$ cat config.mk
export PLATFORM = asap7
export DESIGN_NAME = ex_mem
export DESIGN_NICKNAME = d
export VERILOG_FILES = /design/src/rtl/ex_mem_pkg.sv /design/src/rtl/ex_mem.sv
export SDC_FILE = /design/constraint.sdc
export NUM_CORES = 1
export LEC_CHECK = 0
export ABC_AREA = 1
export ABC_CLOCK_PERIOD_IN_PS = 160
export BUFFER_PORTS_ARGS = -buffer_cell BUFx2_ASAP7_75t_R
export CELL_PAD_IN_SITES_DETAIL_PLACEMENT = 2
export CELL_PAD_IN_SITES_GLOBAL_PLACEMENT = 2
export CORE_ASPECT_RATIO = 1.2
export CORE_MARGIN = 1
export CORE_UTILIZATION = 29
export CORNER = BC
export DETAILED_ROUTE_END_ITERATION = 6
export PLACE_DENSITY_LB_ADDON = 0.08
export SYNTH_ARGS = -nofsm -noshare
export SYNTH_HDL_FRONTEND = slang
export SYNTH_SLANG_ARGS = --single-unit
$ cat constraint.sdc
# times in ps, capacitances in fF
create_clock -name clk -period 160 [get_ports clk]
set_input_delay 24 -clock clk [delete_from_list [all_inputs] [get_ports clk]]
set_output_delay 24 -clock clk [all_outputs]
set_load 0.5 [all_outputs]
$ cat src/rtl/ex_mem_pkg.sv
// Shared constants and types for the EX->MEM pipeline register.
// Holds the pipeline-wide defines plus the decoded pipeline-control action.
package ex_mem_pkg;

    // Pipeline-wide control encodings
    localparam logic RstEnable    = 1'b1;
    localparam logic Stop         = 1'b1;
    localparam logic NoStop       = 1'b0;
    localparam logic WriteEnable  = 1'b1;
    localparam logic WriteDisable = 1'b0;

    // Datapath widths
    localparam int RegBus       = 32;
    localparam int RegAddrBus   = 5;
    localparam int DoubleRegBus = 64;
    localparam int StallBus     = 6;

    // Zero values used for reset, flush and bubbles
    localparam logic [RegBus-1:0]       ZeroWord   = '0;
    localparam logic [RegAddrBus-1:0]   NOPRegAddr = '0;
    localparam logic [DoubleRegBus-1:0] ZeroDouble = '0;

    // Positions of the stages this register cares about in the stall vector
    localparam int STALL_EX  = 3;
    localparam int STALL_MEM = 4;

    // What the register does on the next edge, once reset is excluded
    typedef enum logic [1:0] {
        ACT_PASS   = 2'd0,
        ACT_HOLD   = 2'd1,
        ACT_BUBBLE = 2'd2,
        ACT_FLUSH  = 2'd3
    } pipe_action_e;

    // Everything the memory stage consumes from this register
    typedef struct packed {
        logic [RegAddrBus-1:0] wd;
        logic                  wreg;
        logic [RegBus-1:0]     wdata;
        logic                  whilo;
        logic [RegBus-1:0]     hi;
        logic [RegBus-1:0]     lo;
    } mem_bundle_t;

    // A bundle that writes nothing anywhere downstream
    function automatic mem_bundle_t nopBundle();
        mem_bundle_t b;
        b.wd    = NOPRegAddr;
        b.wreg  = WriteDisable;
        b.wdata = ZeroWord;
        b.whilo = WriteDisable;
        b.hi    = ZeroWord;
        b.lo    = ZeroWord;
        return b;
    endfunction

    // Flush beats everything; EX stopped alone makes a bubble; EX running
    // always passes (EX running with MEM stopped is not produced by the
    // stall controller and is simply treated as a pass); both stopped holds.
    function automatic pipe_action_e decodeAction(input logic flush,
                                                  input logic [StallBus-1:0] stall);
        pipe_action_e act;
        if (flush) begin
            act = ACT_FLUSH;
        end else if (stall[STALL_EX] == NoStop) begin
            act = ACT_PASS;
        end else if (stall[STALL_MEM] == NoStop) begin
            act = ACT_BUBBLE;
        end else begin
            act = ACT_HOLD;
        end
        return act;
    endfunction

endpackage

$ cat src/rtl/ex_mem.sv
// EX->MEM pipeline register: passes, holds, bubbles or flushes the execute
// result, and loops the madd/msub partial product and cycle index back to EX.
module ex_mem
    import ex_mem_pkg::*;
(
    input  logic        clk,
    input  logic        rst,
    input  logic        flush,
    input  logic [5:0]  stall,
    input  logic [4:0]  ex_wd,
    input  logic        ex_wreg,
    input  logic [31:0] ex_wdata,
    input  logic        ex_whilo,
    input  logic [31:0] ex_hi,
    input  logic [31:0] ex_lo,
    input  logic [63:0] hilo_i,
    input  logic [1:0]  cnt_i,
    output logic [4:0]  mem_wd,
    output logic        mem_wreg,
    output logic [31:0] mem_wdata,
    output logic        mem_whilo,
    output logic [31:0] mem_hi,
    output logic [31:0] mem_lo,
    output logic [63:0] hilo_o,
    output logic [1:0]  cnt_o
);

    pipe_action_e action;
    mem_bundle_t  exBundle;
    mem_bundle_t  memBundle_q, memBundle_d;
    logic [63:0]  hilo_q, hilo_d;
    logic [1:0]   cnt_q, cnt_d;

    assign action = decodeAction(flush, stall);

    assign exBundle.wd    = ex_wd;
    assign exBundle.wreg  = ex_wreg;
    assign exBundle.wdata = ex_wdata;
    assign exBundle.whilo = ex_whilo;
    assign exBundle.hi    = ex_hi;
    assign exBundle.lo    = ex_lo;

    // Next-state selection; accumulate state survives only while EX is stopped
    always_comb begin
        memBundle_d = memBundle_q;
        hilo_d      = hilo_q;
        cnt_d       = cnt_q;
        case (action)
            ACT_FLUSH: begin
                memBundle_d = nopBundle();
                hilo_d      = ZeroDouble;
                cnt_d       = 2'b00;
            end
            ACT_BUBBLE: begin
                memBundle_d = nopBundle();
                hilo_d      = hilo_i;
                cnt_d       = cnt_i;
            end
            ACT_PASS: begin
                memBundle_d = exBundle;
                hilo_d      = ZeroDouble;
                cnt_d       = 2'b00;
            end
            ACT_HOLD: begin
                memBundle_d = memBundle_q;
                hilo_d      = hilo_i;
                cnt_d       = cnt_i;
            end
            default: begin
                memBundle_d = nopBundle();
                hilo_d      = ZeroDouble;
                cnt_d       = 2'b00;
            end
        endcase
    end

    // State register with synchronous reset to the no-op values
    always_ff @(posedge clk) begin
        if (rst == RstEnable) begin
            memBundle_q <= nopBundle();
            hilo_q      <= ZeroDouble;
            cnt_q       <= 2'b00;
        end else begin
            memBundle_q <= memBundle_d;
            hilo_q      <= hilo_d;
            cnt_q       <= cnt_d;
        end
    end

    assign mem_wd    = memBundle_q.wd;
    assign mem_wreg  = memBundle_q.wreg;
    assign mem_wdata = memBundle_q.wdata;
    assign mem_whilo = memBundle_q.whilo;
    assign mem_hi    = memBundle_q.hi;
    assign mem_lo    = memBundle_q.lo;
    assign hilo_o    = hilo_q;
    assign cnt_o     = cnt_q;

endmodule

Word level (Yosys, flattened, before mapping)
Cells that the tools add are included.

Output and inout port bits: 169. Logic and storage cells: 21. Bits in registers: 169. Input port bits: 178.

Multiplexer cells: 6. Eq/ne operators: 3. Reductions and logical operators: 4.

Operator list (number): 103-bit case mux with 2 select lines (1); 64-bit case mux with 2 select lines (1); 2-bit two-way mux (3); 2-bit OR reduction (3); 2-bit equality test, second input constant (2); 2-bit case mux with 2 select lines (1); 2-bit by 1-bit equality test with 1-bit output, second input constant (1); 2-bit logical NOT (1).

Logic depth before layout (Yosys ltp)
Gate-level depths: netlist of the first run.

Depth after elaboration: 6. Mapped depth: 6. Gate-level depth less buffers: 4.

Worst setup path after synthesis of the first run
No wires, ideal clock.

Kind: in2reg. Start point: input port rst. End point: register cnt_q[0] (netlist: cnt_o[0]). Required time: 144.7 ps. Cell stages on the path: 5. Path buffers: 3. Setup slack: 30.4 ps. Setup time: 15.3 ps. Arrival: 114.4 ps. Path through: BUFx2 > OR3x1 > BUFx6f > BUFx12f > NOR2x2.

RTL lines: from (decl) (line ex_mem.sv:7) `input logic rst,`; to (signal assigned) (line ex_mem.sv:86) `cnt_q <= cnt_d;`; to (decl) (line ex_mem.sv:32) `logic [1:0] cnt_q, cnt_d;`.

Worst setup path in the final report of the first run
Start point: register memBundle_q (netlist bit mem_wdata[28]). End point: output port mem_wdata[28].

RTL lines: from (decl) (line ex_mem.sv:30) `mem_bundle_t memBundle_q, memBundle_d;`; from (signal assigned) (line ex_mem.sv:80) `memBundle_q <= nopBundle();`; from (signal assigned) (line ex_mem.sv:84) `memBundle_q <= memBundle_d;`; to (decl) (line ex_mem.sv:20) `output logic [31:0] mem_wdata,`.

No word-level cell between the ends.

==> summary by stage, run 1 <==
Status
The flow ran to the end, but the final reports show violations. The final reports fail on hold timing.

Timing
The final count of pins violating max slew is 0. The relative slew slack is 0.4573. Final hold analysis gives a worst-case slack of -0.8281 ps. The post-route fraction of the period consumed by the critical path is 0.9849. For the finished layout, the period the worst path requires is around 160 ps. The count of endpoints failing setup in the final report is 0. Across the routed clock network, the largest skew measured is 0 ps. After routing, the total negative slack on setup checks comes to 0 ps.

The highest attainable clock frequency is between 6000 and 7000 MHz. For the pin with the worst max-slew slack, the measured transition is about 170 ps. The final hold violation count is 1.

Placed design
Detailed placement finished with a half-perimeter wire length of 2157 µm. The cell count after placement is between 1000 and 1500. The count of buffers added on input and output ports is about 340.

The congestion estimate from routability-driven global placement came to around 0.55.

Clocking
The number of sinks handled by clock tree synthesis is between 150 and 200. The number of buffers added by the clock tree synthesis step is 17. TritonCTS built the clock tree. The clock slew at the register clock pins of the worst setup and hold paths is 13 ps. The buffer type at the clock tree root is BUFx4_ASAP7_75t_R. Clock latency on the worst-skew pair, taken at its later pin, is around 64 ps. The depth of the CTS H-tree is 4. The number of buffers between clock root and the deepest sink is 2.

Yosys
The cell type with the largest total area after synthesis is DFFHQNx1_ASAP7_75t_R. In the post-synthesis netlist, the biggest area contributors are DFFHQNx1_ASAP7_75t_R (48%), NAND2x1_ASAP7_75t_R (18%), AOI21x1_ASAP7_75t_R (12%), INVx1_ASAP7_75t_R (10%), NOR2x2_ASAP7_75t_R (5.7%). The proportion of synthesized chip area in sequential cells is 0.4829.

After synthesis, the netlist uses 11 different library cells. The area share of the leading cell type in the synthesized netlist is 0.4829. A synthesized cell averages between 0.1 and 0.15 µm². The cell area that synthesis handed to floorplanning was approximately 100 µm². For this run, the number of Yosys warnings is 1.

The number of synthesized register bits is approximately 170. When the netlist entered floorplanning its net count stood at 1003. The cell count after synthesis came out at around 830.

Cells and area
Relative to the synthesized area, the layout overhead comes to 70.85%. The count of fill cells added during filler insertion is around 2600. The number of antenna diodes in the final layout is 0. Once layout is complete, the cells apart from fillers number roughly 1800. The number of nets in the final layout is roughly 1800. The share of cells above drive strength 1 is 0.5600.

Setup path
For the worst flop-to-flop path, the logic depth is 3. For flop-to-flop paths, the worst setup slack is 74 ps. The data required time of the worst path is between 100 and 150 ps.

In this run the critical register-to-register path is launched from mem_wdata[28]. The largest fanout of any net on the critical path is 2. The worst flop-to-flop path endpoint is mem_wdata[28]. STA classifies the critical path startpoint as a flop. The endpoint type of the worst setup path is a primary output. The signal arrival time at the worst endpoint is approximately 130 ps. By startpoint and endpoint, the worst setup path is classified as flop to primary output.

Drt
After detailed routing, the average wire length per cell comes to 2.305 µm. The count of nets left with antenna violations once routing finished came out at 0. The number of optimization iterations in the first detailed-route pass is 4. In the routed layout, each cell is associated on average with a via count of about 5.4. The sum of routed wire length over all layers is between 4000 and 5000 µm.

After detailed routing, the number of remaining DRC violations is 0. The number of design-rule violations left by the first detailed-router iteration is between 90 and 100. Detailed routing inserted a total of 9853 vias.

Floorplanning
For this design the top-level I/O count stands at roughly 350. The overall die area is 431.2 µm². From bottom edge to top edge, the die measures 22.55 µm.

The floorplan row count is between 70 and 80. The starting utilization of the core area is 0.2953. The floorplan step defined a core boundary enclosing approximately 350 µm². The die boundary width is between 15 and 20 µm.

Power
The proportion of power drawn by flip-flops and latches is 0.401. The share of total power dissipated in the clock network is 0.432. The total power divided by cell area is 23770 mW/mm². The switching part of the total is 0.2464. Of the total power, combinational logic draws 0.167. The analysis attributes to cell leakage a power of around 110 nW. The worst supply voltage drop on vdd is between 8 and 9 mV.

Summed over all nets, the switching power comes to a little over 1 mW. Internal power comes to 3.124 mW.

Hold path
The worst hold path begins at rst. The worst hold path was traced through 3 stages. The min-delay analysis places its worst path in the category primary input to flop. The worst hold path terminates at mem_hi[16].

Global route
The global router's overall resource usage is 0.09584. The pin count of the biggest net entering global routing is between 50 and 60. The total overflow reported by the global router is 0. The first-pass GRT wire length is 5028 µm. The via count of the first global-routing pass is 9265.

Run
The total of max-cap violations is 0.
[cell families after synthesis]
kind of cell | Yosys count | synth area share
buffers and inverters | 277 | 0.1399
and+or+nand+nor | 276 | 0.2595
DFF | 169 | 0.4829
AOI/OAI and AO/OA | 103 | 0.1177
[Yosys cell counts]
| cell | count |
|---|---|
| INVx1_ASAP7_75t_R | 236 |
| NOR2x1_ASAP7_75t_R | 28 |
| AOI21x1_ASAP7_75t_R | 103 |
| DFFHQNx1_ASAP7_75t_R | 169 |
| BUFx12f_ASAP7_75t_R | 4 |
| OR3x1_ASAP7_75t_R | 1 |
| BUFx2_ASAP7_75t_R | 27 |
| NAND2x1_ASAP7_75t_R | 207 |
| BUFx3_ASAP7_75t_R | 9 |
| NOR2x2_ASAP7_75t_R | 40 |
| BUFx6f_ASAP7_75t_R | 1 |
[stage by stage]
stage | util | total power [mW] | area (µm²) | setup WS [ps]
final | 0.5046 | 4.145 | 174.3 | 2.420
after floorplan | - | 1.932 | 102.0 | 30.36
after global placement | 0.3777 | 2.117 | 130.5 | 9.993
after global routing | 0.5046 | 4.240 | 174.3 | -4.647
after CTS | 0.4539 | 4.020 | 156.8 | 4.590
after detailed placement | 0.3777 | 2.119 | 130.5 | 7.967
[flip-flops by register name (all words and copies together), names as in the netlist]
signal / flops
mem_hi: 32
hilo_o: 64
cnt_o: 2
mem_whilo: 1
mem_wd: 5
mem_wdata: 32
mem_lo: 32
mem_wreg: 1
[layout by cell type (no fill, tap or decap), drive strengths merged]
cell	instances
NOR2	68
NAND2	207
DFFHQN	169
INV	241
OR3	1
CKINVDC	1
BUF	892
AOI21	103
[critical path, cell delays in order, from the launching register on]
cell and delay (ps):
DFFHQNx1_ASAP7_75t_R 39, INVx1_ASAP7_75t_R 13, BUFx2_ASAP7_75t_R 16
[power by group through the flow]
stage          Combinational [mW]  Sequential, mW  Clock [mW]
2_1_floorplan               0.224            1.71           0
3_3_place_gp                0.408            1.71           0
3_5_place_dp                0.410            1.71           0
4_1_cts                     0.551            1.66        1.81
5_1_grt                     0.726            1.66        1.85
6_report                    0.693            1.66        1.79
[routing by layer]
| metal | wire (µm) | track usage | up-vias |
|---|---|---|---|
| M1 | - | - | 4001 |
| M2 | 1397 | 0.1677 | 5144 |
| M3 | 2265 | 0.2041 | 519 |
| M4 | 357 | 0.05633 | 189 |
| M5 | 204 | 0.03986 | 0 |
| M6 | 0 | 0 | 0 |
| M7 | 0 | 0 | - |
[cell type report]
type	instances	area (µm²)	area share
clock buffer	26	6.007	0.03445
clock inverter	6	0.8456	0.004850
inverter	236	10.34	0.05929
multi-input combinational	379	38.65	0.2217
sequential	169	49.28	0.2827
tap	150	4.374	0.02509
timing repair buffer	866	64.85	0.3720
[worst max path at each step]
stage	startpoint	to	slack (ps)	cells after the start
final	mem_wdata[28]	mem_wdata[28]	2	2
after global routing	mem_wdata[28]	mem_wdata[28]	-5	2
after detailed placement	stall[3]	mem_hi[18]	8	6
after floorplan	rst	cnt_o[0]	30	5
after global placement	stall[3]	mem_hi[26]	10	6
after CTS	mem_lo[25]	mem_lo[25]	5	2
[timing repair]
item,CTS,global route
resized for setup,0,1
hold buffers,267,240
setup endpoints to repair,0,1
setup buffers,0,0
endpoints found under the hold margin,169,80
(Power assumes the default switching activity.)
==> run 2: changes to the inputs <==
Settings changed: CELL_PAD_IN_SITES_DETAIL_PLACEMENT 2 to 0, CELL_PAD_IN_SITES_GLOBAL_PLACEMENT 2 to 1, CORE_UTILIZATION 29 to 35.
==> summary by stage, run 2 (same netlist as run 1, synthesis figures left out) <==
Status
The run finished with clean final reports.

Hold path
For hold timing, the worst endpoint is mem_wdata[17]. The number of cells on the worst hold path is 5. The worst hold path belongs to the class primary input to flop. In this run the most critical hold path is launched from ex_wdata[17].

Timing
The slew at the pin with the worst max-slew slack is 232.4 ps. The count of endpoints failing setup in the final report is 0. The sum of negative setup slack is 0 ps. Setup slack closes at between 8 and 9 ps. Counting I/O delays and the setup requirement, the final critical path takes about 150 ps. The final hold violation count is 0.

The worst pin sits at a relative slew slack of 0.2738. The highest attainable clock frequency is approximately 6600 MHz. Setup repair after global routing left no endpoint under its margin.

The final count of pins violating max slew is 0. The post-route clock skew is 0 ps. Of the available clock period, the critical path in the final layout requires 0.9458.

Floorplanning
From left edge to right edge, the die measures 17.59 µm. In this run the standard cell core region covers between 200 and 300 µm². The overall die area is ~360 µm². The floorplan has between 60 and 70 rows. The starting utilization of the core area is 0.3574.

The number of I/O pins is 347. The die span in y is 20.70 µm.

Setup path
The worst setup path is captured at a primary output. The cell depth of the worst flop-to-flop path is 3. In this run the critical register-to-register path is captured at mem_hi[4]. The worst setup path is of the flop to primary output kind. STA puts the critical path data arrival time at 127 ps.

The worst register-to-register path begins at mem_hi[4]. The kind of start point of the critical path is a flop. The setup check on the worst reg-to-reg path leaves a slack of ~82 ps.

In this run the worst path has a maximum fanout of 2. The data required time of the worst path is 136 ps.

Clocking
The number of sinks handled by clock tree synthesis is around 170. The tree is rooted in a BUFx4_ASAP7_75t_R. The post-CTS resize count is 0. Clock-pin slew was measured on the worst setup and hold paths at ~16 ps. The depth of the CTS H-tree is 4. TritonCTS built the clock tree. The number of buffers between clock root and the deepest sink is 2. The later-pin clock latency in the skew report is 62 ps. The number of buffers added by the clock tree synthesis step is 17.

Power
Dividing total power by cell area gives a power density of approximately 23000 mW/mm². The analysis attributes to cell leakage a power of 107.4 nW. The worst-case IR drop observed on VDD is between 9 and 10 mV.

Cells and area
The count of fill cells added during filler insertion is 1612. The number of flip-flops in the largest register is between 60 and 70. The multi-input combinational cells in the finished layout cover a total of 38.65 µm². Leaving out fill and tap cells, the most frequent cell in the layout is BUFx2_ASAP7_75t_R.

The antenna diode count is 0. Measured on the finished design, the core utilization comes to 0.6057. In the layout the commonest cells are BUFx2_ASAP7_75t_R (844), INVx1_ASAP7_75t_R (236), NAND2x1_ASAP7_75t_R (207). The cell area after layout is 172.9 µm². In the final layout, the share of cells above drive strength 1 is 0.5600. The area overhead of the layout relative to synthesis is 69.48%. In the final layout, flip-flops and latches occupy just under 50 µm². The net count of the finished layout is roughly 1800.

Drt
The ratio of routed vias to standard cells is between 5 and 6. The number of optimization iterations in the first detailed-route pass is 3. The remaining antenna violation count after routing is 0. The first routing iteration left slightly above 80 violations. The sum of routed wire length over all layers is between 2000 and 3000 µm. After detailed routing, the average wire length per cell comes to ~1.5 µm. For this run, design rule violations remaining after detail routing come to 0. The total via count in the routed design is ~9300.

Placed design
At the placement stage, the worst setup path has a slack of 8.649 ps. The number of buffers inserted by port buffering is roughly 340. Detailed placement ended at an HPWL of approximately 1900 µm. The cell area after placement is 130.4 µm². The final weighted congestion of routability-driven global placement is 0.5569.

Global route
Entering global routing, the biggest net connects around 100 pins. The total overflow reported by the global router is 0. The via count of the first global-routing pass was a little over 8000. The first-pass GRT wire length is roughly 4000 µm.

Across every metal layer, demand over resource in global routing totals 0.08688.

Run
The total of max-cap violations is 0.
-- run 2: changes by cell type in the layout (fill, tap and decap cells not counted), sizes merged --
cell / delta
BUF: -1
INV: +3
-- run 2: stage by stage --
step	instances	total power [mW]	hold WS (ps)
global route	1820	3.991	-0.04339
detailed placement	1286	2.115	38.62
CTS	1582	3.802	-26.75
finish	1820	3.896	1.989
floorplan	825	1.932	26.00
global placement	1286	2.115	38.39
-- run 2: what timing repair did --
item | 4_1_cts | 5_1_grt
setup buffers | 0 | 0
hold buffers | 264 | 238
endpoints found under the hold margin | 169 | 83
-- run 2: routing by layer --
| layer | track usage | vias up | routed length [µm] |
|---|---|---|---|
| M1 | - | 4005 | - |
| M2 | 0.1694 | 4602 | 898 |
| M3 | 0.1647 | 498 | 1285 |
| M4 | 0.04939 | 211 | 306 |
| M5 | 0.04598 | 0 | 219 |
| M6 | 0 | 0 | 0 |
| M7 | 0 | - | 0 |
-- run 2: worst max-delay path by stage --
stage,to,cells after the start,slack [ps],from
2_1_floorplan,cnt_o[0],5,30,rst
4_1_cts,mem_lo[10],2,7,mem_lo[10]
5_1_grt,mem_wdata[30],2,1,mem_wdata[30]
3_5_place_dp,hilo_o[1],5,9,stall[3]
6_report,mem_lo[31],2,9,mem_lo[31]
3_3_place_gp,hilo_o[63],5,10,stall[3]
-- run 2: worst max-delay path, stage by stage (launching register included) --
cell                  delay, ps
DFFHQNx1_ASAP7_75t_R         37
INVx1_ASAP7_75t_R            10
BUFx2_ASAP7_75t_R            15
-- run 2: layout make-up --
cell class	instances	area share
repair buffers	868	0.3744
clock inverters	9	0.006238
flip-flops and latches	169	0.2849
inverters	236	0.05969
clock buffers	23	0.02833
well taps	136	0.02293
multi-input cells	379	0.2235
-- run 2: report_power, final --
part           leakage, nW  internal [mW]  switching [mW]
Sequential            27.7           1.64          0.0125
Combinational         74.3          0.376           0.288
Clock                 5.39          0.903           0.672
==> run 3: changes to the inputs <==
Settings changed: BUFFER_PORTS_ARGS -buffer_cell BUFx2_ASAP7_75t_R to -buffer_cell BUFx4_ASAP7_75t_R, GPL_ROUTABILITY_DRIVEN set to 0.
==> summary by stage, run 3 (same netlist as run 1, synthesis figures left out) <==
Clocking
The clock passes through at most 2 buffers. Clock tree synthesis inserted a total of 17 buffers. The tree is rooted in a BUFx4_ASAP7_75t_R. CTS saw roughly 170 sinks. The later-pin clock latency in the skew report is between 60 and 70 ps. The clock slew at the register clock pins of the worst setup and hold paths is about 13 ps. The CTS tree is done. The depth of the CTS H-tree is 4.

Drt
In the routed design, unresolved DRC markers number 0. Using the TritonRoute via totals, the vias-per-cell ratio works out to around 5.2. The final routed wire length divided by cell count is about 1.6 µm. The number of design-rule violations left by the first detailed-router iteration is between 80 and 90. The M2 wire length is roughly 910 µm.

The detail route stage leaves a number of antenna-violating nets equal to 0. In the detailed route, the total length drawn on M4 is around 290 µm. The total via count in the routed design is just under 9000. The number of optimization iterations in the first detailed-route pass is 2. The routed design uses 1244 µm of M3 wire. Summed over all layers, the routed wires come to between 2000 and 3000 µm.

Setup path
The delay of the slowest cell on the worst path is ~36 ps. The signal on the critical path passes through BUFx2 -> BUFx4 -> BUFx24 -> AOI21x1. The cell class contributing the biggest share of worst-path delay is buffers and inverters. The kind of start point of the critical path is a primary input. Along the worst path, the maximum fanout reaches roughly 100. The signal arrival time at the worst endpoint is 218 ps. The data required time of the worst path is roughly 200 ps. The setup path with the least slack is of type primary input to flop. The slowest cell on the critical path is AOI21x1_ASAP7_75t_R. The count of buffer and inverter cells on the critical path is 3. The timing startpoint of the critical path is rst. The endpoint type of the worst setup path is a flop. The worst register-to-register path begins at mem_wdata[26].

Power
For this design the ratio of total power to cell area is approximately 23000 mW/mm². The worst supply voltage drop on vdd is approximately 8.1 mV. In this run the static leakage power is 110.4 nW.

Cells and area
The count of fill cells added during filler insertion is between 1500 and 2000. The sequential cells in the finished layout cover a total of 49.28 µm². In the layout the commonest cells are BUFx2_ASAP7_75t_R (361), BUFx4_ASAP7_75t_R (337), INVx1_ASAP7_75t_R (234).

The antenna diode count is 0. In the final layout, the share of cells above drive strength 1 is 0.5232. The register with the most flip-flops in the layout has between 60 and 70 of them. The area overhead of the layout relative to synthesis is 70.41%.

The net count of the finished layout is roughly 1700. The most frequent standard cell in the layout excluding fill and tap cells is BUFx2_ASAP7_75t_R. In the final layout, the multi-input gates occupy about 39 µm². The count of cells in the finished layout, fillers not included, comes to about 1700.

Global route
The via count of the first global-routing pass came to just over 8000. The pin count of the biggest net entering global routing is roughly 100. Summed over all layers, the global routing overflow is 0. The global router's overall resource usage is 0.08856. The first global-routing pass estimated a little over 4000 µm of wire.

Placed design
Once detailed placement completed, the half-perimeter wirelength came to 1861 µm. Once placement completed, the tool counted placed cells totaling 1278. During placement, the flow inserted port buffers numbering about 340.

Timing
The slew at the pin with the worst max-slew slack is about 330 ps. The worst hold slack across all endpoints is between 3 and 4 ps. Headroom to the max-slew limit came out at -0.01942. After layout, the worst setup slack is -13.56 ps. The count of endpoints failing setup in the final report is between 40 and 50.

The post-route clock skew is 0 ps. For the finished layout, the period the worst path requires is between 150 and 200 ps. The final count of pins violating max slew is 18. Of the available clock period, the critical path in the final layout requires 1.085. Timing would allow up to approximately 5800 MHz. The final hold violation count is 0.

Hold path
The path type of the worst min-delay path is primary input to flop. The worst min-delay path startpoint is cnt_i[1].

Floorplanning
The area of the core is between 200 and 300 µm². The overall die area is around 360 µm². The die span in y is about 21 µm. The initial utilization of the core area, before any placement, comes to 0.3574.

For this design the top-level I/O count stands at around 350. The floorplan row count is about 70. The die boundary width is around 18 µm.

Run
The total of max-cap violations is 0.

Status
The run finished, with violations left. The final reports fail on slew limit, setup timing.
-- run 3: final cells by class --
| cell class | count | share of cell area |
|---|---|---|
| Sequential cell | 169 | 0.2834 |
| Tap cell | 136 | 0.02281 |
| Timing Repair Buffer | 734 | 0.3766 |
| Multi-Input combinational cell | 379 | 0.2223 |
| Clock inverter | 8 | 0.005869 |
| Clock buffer | 24 | 0.02951 |
| Inverter | 236 | 0.05953 |
-- run 3: worst reg2reg max path: stages (launching register included) --
cell and delay [ps]:
DFFHQNx1_ASAP7_75t_R 35, INVx1_ASAP7_75t_R 10, BUFx3_ASAP7_75t_R 14, NAND2x1_ASAP7_75t_R 7, AOI21x1_ASAP7_75t_R 10
-- run 3: metal layers --
metal,share of wire,track usage
M7,0,0
M6,0,0
M5,0.084,0.04851
M4,0.11,0.04787
M3,0.47,0.1714
M2,0.34,0.1692
-- run 3: final timing paths --
check	endpoint	slack, ps	cells past startpoint
max	mem_wdata[1]	-14	4
min	cnt_o[1]	3	5
max reg2reg	mem_wdata[26]	72	4
min reg2reg	mem_lo[20]	48	3
-- run 3: per-stage QoR --
step | utilization | power (mW) | area (µm²) | setup slack (ps) | TNS, ps
after global placement | 0.4902 | 2.200 | 140.0 | 5.385 | 0
after global routing | 0.6090 | 4.063 | 173.9 | -0.8458 | -2.059
after floorplan | - | 1.932 | 102.0 | 30.36 | 0
final | 0.6090 | 3.971 | 173.9 | -13.56 | -335.8
after CTS | 0.5792 | 3.934 | 165.4 | 2.498 | 0
after detailed placement | 0.4902 | 2.201 | 140.0 | 5.102 | 0
-- run 3: what timing repair did --
item                                    CTS  global route
gates resized for setup                   0             8
hold buffers                            264            96
endpoints found under the hold margin   169            53
setup buffers                             0            16
endpoints found under the setup margin    0            22
-- run 3: power by group --
part | total [mW] | switching, mW | internal [mW]
logic | 0.699 | 0.275 | 0.424
registers | 1.66 | 0.0125 | 1.65
clock network | 1.61 | 0.672 | 0.942
total | 3.97 | 0.959 | 3.01
